[config.mk]
export PLATFORM = asap7
export DESIGN_NAME = ps2_frame_rx_flat
export DESIGN_NICKNAME = d
export VERILOG_FILES = /design/src/rtl/ps2_frame_rx_if.sv /design/src/rtl/ps2_frame_rx.sv /design/src/flat_wrapper.sv
export SDC_FILE = /design/constraint.sdc
export NUM_CORES = 1
export LEC_CHECK = 0
export ABC_AREA = 1
export BUFFER_PORTS_ARGS = -buffer_cell BUFx4_ASAP7_75t_R
export CAP_MARGIN = 30
export CELL_PAD_IN_SITES_DETAIL_PLACEMENT = 1
export CELL_PAD_IN_SITES_GLOBAL_PLACEMENT = 1
export CORE_MARGIN = 3
export CORE_UTILIZATION = 45
export CORNER = TC
export CTS_CLUSTER_DIAMETER = 20
export DETAILED_ROUTE_END_ITERATION = 12
export PLACE_DENSITY_LB_ADDON = 0.1
export SLEW_MARGIN = 40
export SYNTH_ARGS = -nofsm -noshare
export SYNTH_HDL_FRONTEND = slang
export SYNTH_SLANG_ARGS = --single-unit
[constraint.sdc]
# times in ps, capacitances in fF
create_clock -name clk -period 270 [get_ports clk]
set_clock_uncertainty 15 [all_clocks]
set_input_delay 13.5 -clock clk [delete_from_list [all_inputs] [get_ports clk]]
set_output_delay 13.5 -clock clk [all_outputs]
set_load 2 [all_outputs]
[src/rtl/ps2_frame_rx_if.sv]
// Scan-code byte interface between the PS/2 receiver FIFO (master) and its consumer (slave).
// PS2_PARITY_CHECK_EN adds the parity_err pulse to the bundle.
interface ps2_frame_rx_if;
  logic       nextdata_n;
  logic [7:0] data;
  logic       ready;
  logic       overflow;
`ifdef PS2_PARITY_CHECK_EN
  logic       parity_err;

  modport master (
    input  nextdata_n,
    output data,
    output ready,
    output overflow,
    output parity_err
  );

  modport slave (
    output nextdata_n,
    input  data,
    input  ready,
    input  overflow,
    input  parity_err
  );
`else
  modport master (
    input  nextdata_n,
    output data,
    output ready,
    output overflow
  );

  modport slave (
    output nextdata_n,
    input  data,
    input  ready,
    input  overflow
  );
`endif
endinterface

[src/rtl/ps2_frame_rx.sv]
// PS/2 device-to-host frame receiver feeding a show-ahead byte FIFO.
// Optional odd-parity rejection and parity_err pulse: define PS2_PARITY_CHECK_EN.
module ps2_frame_rx #(
  parameter int unsigned ADDR_W      = 3,
  parameter int unsigned TIMEOUT_CYC = 200000
) (
  input  logic           clk,
  input  logic           clrn,
  input  logic           ps2_clk,
  input  logic           ps2_data,
  ps2_frame_rx_if.master bus
);

  localparam int unsigned DEPTH   = 1 << ADDR_W;
  localparam int unsigned PTR_W   = ADDR_W + 1;
  localparam int unsigned CNT_W   = $clog2(TIMEOUT_CYC);
  localparam int unsigned BIT_W   = 4;
  localparam int unsigned LAST_BIT = 10;
  localparam int unsigned PAR_BIT  = 9;
`ifdef PS2_PARITY_CHECK_EN
  localparam int unsigned FRAME_W = 10;
`else
  localparam int unsigned FRAME_W = 9;
`endif

  logic [2:0]         r_ck;
  logic [1:0]         r_dsync;
  logic [BIT_W-1:0]   r_bitcnt;
  logic [FRAME_W-1:0] r_frame;
  logic [CNT_W-1:0]   r_tmo;
  logic [PTR_W-1:0]   r_wptr;
  logic [PTR_W-1:0]   r_rptr;
  logic [7:0]         r_mem [DEPTH];
  logic               r_overflow;
`ifdef PS2_PARITY_CHECK_EN
  logic               r_parity_err;
`endif

  logic       w_fe;
  logic       w_dsync;
  logic       w_last;
  logic       w_shift;
  logic       w_framing_ok;
  logic       w_push;
  logic       w_pop;
  logic       w_wr;
  logic       w_empty;
  logic       w_full;
  logic       w_tmo_hit;
  logic [7:0] w_byte;

  // Frame layout after the shifts: [0]=start, [8:1]=data LSB-first, [9]=parity; stop is live dsync.
  assign w_fe         = (r_ck[2:1] == 2'b10);
  assign w_dsync      = r_dsync[1];
  assign w_last       = w_fe && (r_bitcnt == BIT_W'(LAST_BIT));
  assign w_byte       = r_frame[8:1];
  assign w_framing_ok = !r_frame[0] && w_dsync;
  assign w_tmo_hit    = (r_bitcnt != '0) && (r_tmo == CNT_W'(TIMEOUT_CYC - 1));

`ifdef PS2_PARITY_CHECK_EN
  logic w_parity_ok;
  assign w_parity_ok = ^r_frame[9:1];
  assign w_shift     = w_fe && (r_bitcnt < BIT_W'(LAST_BIT));
  assign w_push      = w_last && w_framing_ok && w_parity_ok;
`else
  // Parity bit is sampled but not stored when it is not checked.
  assign w_shift     = w_fe && (r_bitcnt < BIT_W'(LAST_BIT)) && (r_bitcnt != BIT_W'(PAR_BIT));
  assign w_push      = w_last && w_framing_ok;
`endif

  assign w_empty = (r_wptr == r_rptr);
  assign w_full  = (r_wptr[ADDR_W] != r_rptr[ADDR_W]) &&
                   (r_wptr[ADDR_W-1:0] == r_rptr[ADDR_W-1:0]);
  assign w_pop   = !bus.nextdata_n && !w_empty;
  // A push into a full FIFO lands in the slot being popped that same edge.
  assign w_wr    = w_push && (!w_full || w_pop);

  // Synchronisers, bit assembly, timeout and FIFO pointers.
  always_ff @(posedge clk) begin
    if (!clrn) begin
      r_ck       <= 3'b111;
      r_dsync    <= 2'b11;
      r_bitcnt   <= '0;
      r_frame    <= '0;
      r_tmo      <= '0;
      r_wptr     <= '0;
      r_rptr     <= '0;
      r_overflow <= 1'b0;
    end else begin
      r_ck    <= {r_ck[1:0], ps2_clk};
      r_dsync <= {r_dsync[0], ps2_data};

      if (w_shift) begin
        r_frame <= {w_dsync, r_frame[FRAME_W-1:1]};
      end

      if (w_fe) begin
        r_bitcnt <= w_last ? '0 : r_bitcnt + BIT_W'(1);
      end else if (w_tmo_hit) begin
        r_bitcnt <= '0;
      end

      if (w_fe || (r_bitcnt == '0) || w_tmo_hit) begin
        r_tmo <= '0;
      end else begin
        r_tmo <= r_tmo + CNT_W'(1);
      end

      if (w_wr) begin
        r_wptr <= r_wptr + PTR_W'(1);
      end
      if (w_pop) begin
        r_rptr <= r_rptr + PTR_W'(1);
      end
      if (w_push && w_full && !w_pop) begin
        r_overflow <= 1'b1;
      end
    end
  end

  // Storage array carries no reset; empty FIFO masks its contents.
  always_ff @(posedge clk) begin
    if (w_wr) begin
      r_mem[r_wptr[ADDR_W-1:0]] <= w_byte;
    end
  end

`ifdef PS2_PARITY_CHECK_EN
  // One-cycle pulse for frames whose only defect is parity.
  always_ff @(posedge clk) begin
    if (!clrn) begin
      r_parity_err <= 1'b0;
    end else begin
      r_parity_err <= w_last && w_framing_ok && !w_parity_ok;
    end
  end

  assign bus.parity_err = r_parity_err;
`endif

  assign bus.data     = w_empty ? 8'h00 : r_mem[r_rptr[ADDR_W-1:0]];
  assign bus.ready    = !w_empty;
  assign bus.overflow = r_overflow;

endmodule

[src/flat_wrapper.sv]
// flat-port wrapper written by rule: the top's interface ports become plain ports
module ps2_frame_rx_flat 
#(
  parameter int unsigned ADDR_W      = 3,
  parameter int unsigned TIMEOUT_CYC = 200000
)
  (clk, clrn, ps2_clk, ps2_data, bus_nextdata_n, bus_data, bus_ready, bus_overflow);
  ps2_frame_rx_if bus_i ();
  input  logic clk;
  input  logic clrn;
  input  logic ps2_clk;
  input  logic ps2_data;
  input wire logic [$bits(bus_i.nextdata_n)-1:0] bus_nextdata_n;
  output wire logic [$bits(bus_i.data)-1:0] bus_data;
  output wire logic [$bits(bus_i.ready)-1:0] bus_ready;
  output wire logic [$bits(bus_i.overflow)-1:0] bus_overflow;
  assign bus_i.nextdata_n = bus_nextdata_n;
  assign bus_data = bus_i.data;
  assign bus_ready = bus_i.ready;
  assign bus_overflow = bus_i.overflow;
  ps2_frame_rx #(.ADDR_W(ADDR_W), .TIMEOUT_CYC(TIMEOUT_CYC)) u_core (.clk(clk), .clrn(clrn), .ps2_clk(ps2_clk), .ps2_data(ps2_data), .bus(bus_i));
endmodule
==> run metrics, run 1 <==
status=complete, but fails checks; failing checks=setup timing; Area Growth Syn to Fin=25.3%; Crit path required time=about 240 ps; Clk pin slew, worst setup/hold paths=about 33 ps; Starting Density=between 40% and 50%; Clk pwr share=a little under two fifths; Ys Warns=1; hold path depth=5; layout cell share with drive strength beyond 1=about 30%; final std cells w/o fill=~960; Register-to-Register Setup Slack=-50 ps; worst flop-to-flop path endpoint=u_core.r_mem[0][7]; Placed Cells incl. Taps=876; Mapped Cells=~730; maxcap violations=0; CP Max Fanout=8; CP Capture Type=output port; DIE HEIGHT=20.4 um; Sequential Power Share=~57%; WL final=around 2.1 mm; first-pass GRT wire length=~3.3 mm; Pwr Density=between 7000 and 8000 mW/mm^2; I/O Buffers=14; row cnt=52; pin count of the biggest net entering global routing=33; most frequent cells in the layout=DFFHQNx1, INVx1, NAND2x1, AO21x1, BUFx3; GPL Wtd Cong=between 0.5 and 0.6; largest area contributor in the netlist=DFFHQNx1; Iteration-0 DRC Markers=just over 90; Fin. Hold Viols=0; Clock Sinks=112; Post-Route Hold Slack=6.83 ps; dpl hpwl=around 1.3 mm; final setup fails=slightly below 80; slowest stage cell, crit path=DFFHQNx1; CP peak stage delay=~70 ps; Congestion Overflow GR=0; Placed Area=101 sq um; Fill cells=between 1k and 1.5k; area of the multi-input gates=around 56 sq um; net switching power of the design=slightly above 200 uW; register area share after synthesis=34.8%; WP buf/inv=3; Reg2Reg Depth=11; final slew viol count=0; Final Cycle Share=123%; startpoint types=register; Combinational Power Share=between 4 and 5%; via count=6,374; Worst-Skew Late Latency=between 60 and 70 ps; Core Region=202 sq um; die area=~420 sq um; vias in the first global route=6,258; vias per inst=6.65; crit path to=bus_data[0]; Clock Tree Buf Depth=2; RSZ-0062 raised after global routing=true; ordered cell list for the critical path=INVx2, BUFx12f, AO21x1, AO21x1, AO21x1, AOI21x1, BUFx4f; Worst EP arrival=302 ps; top cells by area, synth=DFFHQNx1, NAND3x1, NAND2x1; Yosys cell types=26; Worst Hold Class=in -> reg; WL/cell=between 2 and 2.5 um; ant diodes=0; ANT nets after route=0; Ports=15; DR DRC count=0; net switching fraction of the power=a little under a quarter; Tmin final=331 ps; Layout Nets=855; Synthesized Nets=between 700 and 800; top-area cell type share of the netlist area=about a third; die width=20.4 um; root buffer cell=BUFx4; Pre-Repair DR Iteration Count=2; crit-path most repeated cell=AO21x1; setup TNS=-3087 ps; design area=around 120 sq um; commonest non-fill, non-tap cell in the layout=DFFHQNx1; Leak Pwr=0.132 uW; worst r2r src=u_core.r_wptr[0]; WS Path Type=reg -> out; Yosys reg bits=roughly 110; PnR worst setup slack=-60.8 ps; maximum vdd drop=roughly 0.0028 V; Worst path top cell family by delay=compound AO/OA/AOI/OAI gates; Seq. cell area=about 33 sq um; Slew @ Worst Pin=around 180 ps; Power Internal=between 600 and 700 uW; syn avg cell area=between 0.1 and 0.15 sq um; Mapped Area=~94 sq um; Worst path depth=7; CTS Buf Count=9; normalized max-slew margin=a little over two fifths; Max Clk Rate=approximately 3000 MHz; H-Tree Depth=3; GRT Total Usage=6.14%; CTS tree=built
## cell usage after synthesis
cell type / count
INVx1: 113
DFFHQNx1: 112
NAND2x1: 95
AO21x1: 86
NAND3x1: 72
OAI21x1: 70
NOR2x1: 48
AOI21x1: 22
OA21x2: 22
BUFx2: 21
XOR2x2: 13
AND3x1: 10
XNOR2x2: 7
AND2x2: 6
BUFx12f: 6
BUFx3: 6
BUFx6f: 5
OR3x1: 4
NOR3x1: 3
OR2x2: 3
XNOR2x1: 3
NAND3x2: 2
AND4x1: 1
INVx2: 1
NAND2x2: 1
NOR2x2: 1
## worst reg2reg max path, stage by stage (launching register included)
cell and delay [ps]:
DFFHQNx1 66, BUFx3 28, XNOR2x1 22, NAND2x1 18
NOR2x1 19, BUFx3 22, AOI21x1 14, BUFx6f 27
BUFx12f 23, BUFx12f 20, NAND3x1 12, NAND2x1 20
## per-stage QoR
step | utilization [%] | setup WS (ps) | total power, uW
finish | 58.3 | -60.8 | 864
global route | 58.3 | -72.6 | 881
floorplan | - | -16.1 | 538
detailed placement | 49.9 | -20.1 | 548
global placement | 49.9 | -16.2 | 548
CTS | 56.6 | -57.5 | 865
## repair_timing
item | in CTS | in global routing
hold endpoints to repair | 20 | 0
gates cloned | 20 | 1
resized for setup | 92 | 43
endpoints found under the setup margin | 90 | 83
pin swaps | 48 | 66
hold buffers | 11 | 0
setup buffers | 30 | 15
## metal layers
metal  track usage (%)  share of wire, %  wire length, um  vias to the layer above
M1                   -                 -                -                     2547
M2                14.1                42              891                     3642
M3                13.2                52             1100                      162
M4               0.936               5.0              106                       23
M5                1.19               1.5               33                        0
M6                   0                 0                0                        0
M7                   0                 0                0                        -
## registers in the layout, indices dropped and copies added (netlist names), named ones only
register,cells
u_core.r_frame,9
u_core.r_tmo,18
u_core.r_rptr,4
u_core.r_ck,3
u_core.bus.overflow,1
u_core.r_wptr,4
u_core.r_mem,64
u_core.r_dsync,2
u_core.r_bitcnt,4
## power groups by stage
stage | clock (uW) | sequential, uW | combinational (uW)
5_1_grt | 346 | 492 | 42.8
6_report | 331 | 492 | 41.0
4_1_cts | 334 | 492 | 38.7
3_5_place_dp | 0 | 514 | 34.1
2_1_floorplan | 0 | 514 | 23.8
3_3_place_gp | 0 | 514 | 33.8
## final cells by class
cell class                 count  area share, %
tap                          104           2.58
sequential                   112           27.8
timing repair buffer         144           16.1
multi-input combinational    469           47.2
clock inverter                 3          0.261
clock buffer                  13           1.72
inverter                     114           4.31
## worst min-delay path by stage
stage                 startpoint                 to
2_1_floorplan            ps2_clk     u_core.r_ck[0]
3_3_place_gp   u_core.r_dsync[0]  u_core.r_dsync[1]
3_5_place_dp   u_core.r_dsync[0]  u_core.r_dsync[1]
4_1_cts                 ps2_data  u_core.r_dsync[0]
5_1_grt                 ps2_data  u_core.r_dsync[0]
6_report                ps2_data  u_core.r_dsync[0]
## cell families after synthesis
family	after synthesis	synth area share (%)
XOR/XNOR	23	3.98
flip-flops	112	34.8
AO/OA/AOI/OAI	200	21.9
buffers and inverters	152	9.98
AND/OR/NAND/NOR	246	29.4
Power figures use the tool's default switching activity.
==> run 2, diff against run 1 <==
- GPL_TIMING_DRIVEN: unset -> 0
==> run metrics, run 2 (same netlist as run 1, synthesis figures left out) <==
status=complete, but fails checks; failing checks=setup timing; Iteration-0 DRC Markers=120; worst r2r src=u_core.r_wptr[2]; pin count of the biggest net entering global routing=18; Core Util, Final=between 50% and 60%; Worst path top cell family by delay=compound AO/OA/AOI/OAI gates; WP buf/inv=3; vias in the first global route=just over 6k; Ports=15; final setup fails=78; CP Max Fanout=5; Fill cells=around 1.4k; maxcap violations=0; Worst-Skew Late Latency=69 ps; ant diodes=0; H-Tree Depth=3; hold_sp=ps2_data; startpoint types=register; first-pass GRT wire length=~3.3 mm; Layout Nets=around 840; crit-path most repeated cell=AO21x1; CP peak stage delay=~71 ps; Placed Cells incl. Taps=roughly 850; CP Capture Type=output port; Worst Hold Class=in -> reg; normalized max-slew margin=a little under half; Core Region=between 200 and 250 sq um; GPL Wtd Cong=0.541; worst flop-to-flop path endpoint=u_core.r_mem[0][3]; layout cell share with drive strength beyond 1=roughly 28%; Clock Tree Buf Depth=2; via count=6,330; row cnt=52; WL final=~2.1 mm; Pwr Density=a little over 7000 mW/mm^2; Tmin final=about 340 ps; Seq. cell area=roughly 33 sq um; Slew @ Worst Pin=approximately 170 ps; root buffer cell=BUFx4; ANT nets after route=0; Crit path required time=242 ps; area of the multi-input gates=53.5 sq um; max reg flops=between 60 and 70; Worst EP arrival=just over 300 ps; CTS tree=built; die area=between 400 and 500 sq um; Starting Density=between 40% and 50%; GRT Total Usage=6.18%; vias per inst=6.72; Reg2Reg Depth=10; Clk pin slew, worst setup/hold paths=32 ps; hold path endpoint=u_core.r_dsync[0]; final slew viol count=0; WL/cell=~2.3 um; pre-CTS WS=-51.1 ps; Leak Pwr=around 0.12 uW; hold path depth=5; Placed Area=98.4 sq um; PnR worst setup slack=-66.1 ps; ordered cell list for the critical path=BUFx3, BUFx6f, AO21x1, AO21x1, AO21x1, AOI21x1, BUFx4f; DR DRC count=0; I/O Buffers=14; WS Path Type=reg -> out; die width=20.4 um; commonest non-fill, non-tap cell in the layout=DFFHQNx1; dpl hpwl=~1.4 mm; Clock Sinks=around 110; Pre-Repair DR Iteration Count=4; maximum vdd drop=~0.0032 V; Register-to-Register Setup Slack=-56 ps; DIE HEIGHT=20.4 um; Congestion Overflow GR=0; most frequent cells in the layout=DFFHQNx1, INVx1, NAND2x1, AO21x1, OAI21x1; Fin. Hold Viols=0; Area Growth Syn to Fin=20.0%; CTS Buf Count=9; RSZ-0062 raised after global routing=true; Max Clk Rate=roughly 3000 MHz; slowest stage cell, crit path=DFFHQNx1; final std cells w/o fill=~940; Final Cycle Share=124%; design area=113 sq um
==> run 2: how the worst max path moves through the flow <==
stage                     cells after the start            endpoint  slack, ps        startpoint
after floorplan                               9  u_core.r_mem[7][0]        -16  u_core.r_rptr[3]
after global placement                        7    u_core.r_tmo[17]        -47   u_core.r_tmo[0]
after detailed placement                      7    u_core.r_tmo[17]        -51   u_core.r_tmo[0]
after CTS                                     7         bus_data[4]        -65          register
after global routing                          7         bus_data[4]        -75          register
final                                         7         bus_data[1]        -66          register
==> run 2: area by class of cell <==
cell class                      count  area share (%)
Buffer                             34            4.60
Clock buffer                       13            1.35
Clock inverter                      3           0.233
Inverter                          114            4.66
Multi-Input combinational cell    469            47.5
Sequential cell                   112            29.0
Tap cell                          104            2.70
Timing Repair Buffer               93            9.89
==> run 2: layer usage <==
layer | vias up | track usage [%] | share of wire [%] | wire length [um]
M1 | 2531 | - | - | -
M5 | 0 | 1.15 | 1.4 | 30
M7 | - | 0 | 0 | 0
M2 | 3597 | 13.5 | 40 | 867
M6 | 0 | 0 | 0 | 0
M4 | 25 | 1.18 | 5.1 | 110
M3 | 177 | 13.7 | 53 | 1140
==> run 2: worst reg2reg max path, stage by stage (launching register included) <==
cell and delay (ps):
DFFHQNx1 69, BUFx6f 25, XNOR2x1 25, NAND2x1 14
NOR2x1 20, INVx1 14, OAI21x1 36, BUFx6f 41
BUFx12f 27, OAI21x1 12, NAND2x1 14
==> run 2: what timing repair did <==
action,4_1_cts,5_1_grt
cloned,12,3
endpoints found under the hold margin,18,0
gates resized for setup,117,27
setup buffers,38,20
hold buffers,10,0
pin swaps,47,40
setup endpoints to repair,107,113
==> run 2: metrics by stage <==
stage          hold WS (ps)  total power (uW)  setup TNS [ps]
2_1_floorplan          9.17               538           -1019
3_3_place_gp           31.4               545           -3182
3_5_place_dp           32.6               545           -3525
4_1_cts                4.24               807           -2986
5_1_grt                3.29               822           -4159
6_report               8.01               805           -3582
==> run 2: power breakdown <==
group | switching, uW | internal, uW
sequential | 1.84 | 491
combinational | 23.5 | 12.1
clock | 169 | 108
==> run 3, diff against run 2 <==
- BUFFER_PORTS_ARGS: -buffer_cell BUFx4_ASAP7_75t_R -> unset
- CORE_UTILIZATION: 45 -> 40
- DONT_BUFFER_PORTS: unset -> 1
==> run metrics, run 3 (same netlist as run 1, synthesis figures left out) <==
Worst-Skew Late Latency=71 ps; I/O Buffers=0; design area=111 sq um; DR DRC count=0; Worst Hold Class=in -> reg; Max Clk Rate=around 3200 MHz; Leak Pwr=around 0.12 uW; die width=between 20 and 25 um; max reg flops=64; failing checks=setup timing; Clock Tree Buf Depth=2; pre-CTS WS=-44.2 ps; Worst EP arrival=283 ps; Crit path required time=approximately 240 ps; vias in the first global route=between 6k and 7k; Pre-Repair DR Iteration Count=2; layout cell share with drive strength beyond 1=about a quarter; normalized max-slew margin=a little under half; maxcap violations=0; row cnt=55; Layout Nets=~820; WP buf/inv=2; DIE HEIGHT=between 20 and 25 um; Pwr Density=about 8000 mW/mm^2; dpl hpwl=between 1 and 1.5 mm; Fin. Hold Viols=0; Fill cells=between 1k and 1.5k; startpoint types=register; GRT Total Usage=5.38%; ANT nets after route=0; slowest stage cell, crit path=DFFHQNx1; Clock Sinks=~110; CP Capture Type=output port; die area=between 400 and 500 sq um; CP peak stage delay=about 68 ps; Ports=15; Starting Density=about two fifths; Clk pin slew, worst setup/hold paths=~34 ps; Slew @ Worst Pin=175 ps; Post-Route Hold Slack=about 12 ps; ant diodes=0; crit-path most repeated cell=AO21x1; Congestion Overflow GR=0; WS Path Type=reg -> out; Placed Area=between 90 and 100 sq um; WL/cell=between 2 and 2.5 um; most frequent cells in the layout=DFFHQNx1, INVx1, NAND2x1, AO21x1, OAI21x1; Tmin final=a little over 300 ps; CTS tree=built; Final Cycle Share=115%; final slew viol count=0; H-Tree Depth=3; first-pass GRT wire length=3.14 mm; maximum vdd drop=0.00241 V; PnR worst setup slack=-41.1 ps; CTS Buf Count=9; Iteration-0 DRC Markers=just under 80; final setup fails=78; Area Growth Syn to Fin=18.4%; Core Region=about 230 sq um; WL final=2.04 mm; GPL Wtd Cong=around 0.53; commonest non-fill, non-tap cell in the layout=DFFHQNx1; pin count of the biggest net entering global routing=19; RSZ-0062 raised after global routing=true; status=complete, but fails checks; root buffer cell=BUFx4; Worst path top cell family by delay=compound AO/OA/AOI/OAI gates; ordered cell list for the critical path=BUFx3, BUFx6f, AO21x1, AO21x1, AO21x1, AOI21x1; vias per inst=around 6.5; CP Max Fanout=6; via count=6,069
[run 3: cell types whose count changed in the layout (fill, tap and decap cells not counted), sizes merged]
cell / change
BUF: -16
INV: -1
[run 3: worst paths after layout]
kind,start,end,slack [ps],depth (start not counted)
max,register,bus_data[6],-41,6
max reg2reg,u_core.r_wptr[2],u_core.r_mem[0][3],-39,11
min,bus_nextdata_n,u_core.r_rptr[0],12,7
min reg2reg,u_core.r_dsync[0],u_core.r_dsync[1],30,1
[run 3: power breakdown]
| part | internal (uW) | total [uW] | switching [uW] |
|---|---|---|---|
| Sequential | 491 | 492 | 1.78 |
| Combinational | 12.6 | 36.6 | 24.0 |
| Clock | 185 | 361 | 176 |
| Total | 689 | 890 | 201 |
[run 3: metrics by stage]
| stage | utilization (%) | power [uW] | TNS [ps] | std cells |
|---|---|---|---|---|
| 6_report | 48.9 | 890 | -2276 | 931 |
| 3_3_place_gp | 42.8 | 543 | -3013 | 843 |
| 4_1_cts | 47.4 | 894 | -2309 | 915 |
| 3_5_place_dp | 42.8 | 544 | -3281 | 843 |
| 5_1_grt | 48.9 | 910 | -3336 | 931 |
| 2_1_floorplan | - | 538 | -1019 | 733 |
[run 3: worst min-delay path: stages]
cell	delay, ps
BUFx2	13
BUFx2	19
INVx1	9
OAI21x1	11
BUFx3	19
AO21x1	21
NOR2x1	10
[run 3: timing repair]
item | 4_1_cts | 5_1_grt
pin swaps | 24 | 29
hold buffers | 18 | 0
endpoints found under the setup margin | 103 | 91
setup buffers | 34 | 16
gates cloned | 4 | 3
gates resized for setup | 69 | 38
endpoints found under the hold margin | 40 | 0
[run 3: per-layer routing]
layer	wire length (um)	vias to the layer above	track usage (%)
M1	-	2498	-
M2	894	3433	12.2
M3	1060	121	11.5
M4	73	17	1.23
M5	20	0	0.883
M6	0	0	0
M7	0	-	0
[run 3: area by class of cell]
| type | count | area, sq um | share of cell area [%] |
|---|---|---|---|
| plain buffers | 36 | 5.48 | 4.94 |
| clock buffers | 14 | 2.41 | 2.17 |
| clock inverters | 2 | 0.219 | 0.197 |
| inverters | 114 | 5.18 | 4.66 |
| multi-input cells | 469 | 53.3 | 48.0 |
| flip-flops and latches | 112 | 32.7 | 29.4 |
| well taps | 110 | 3.21 | 2.89 |
| repair buffers | 74 | 8.51 | 7.67 |
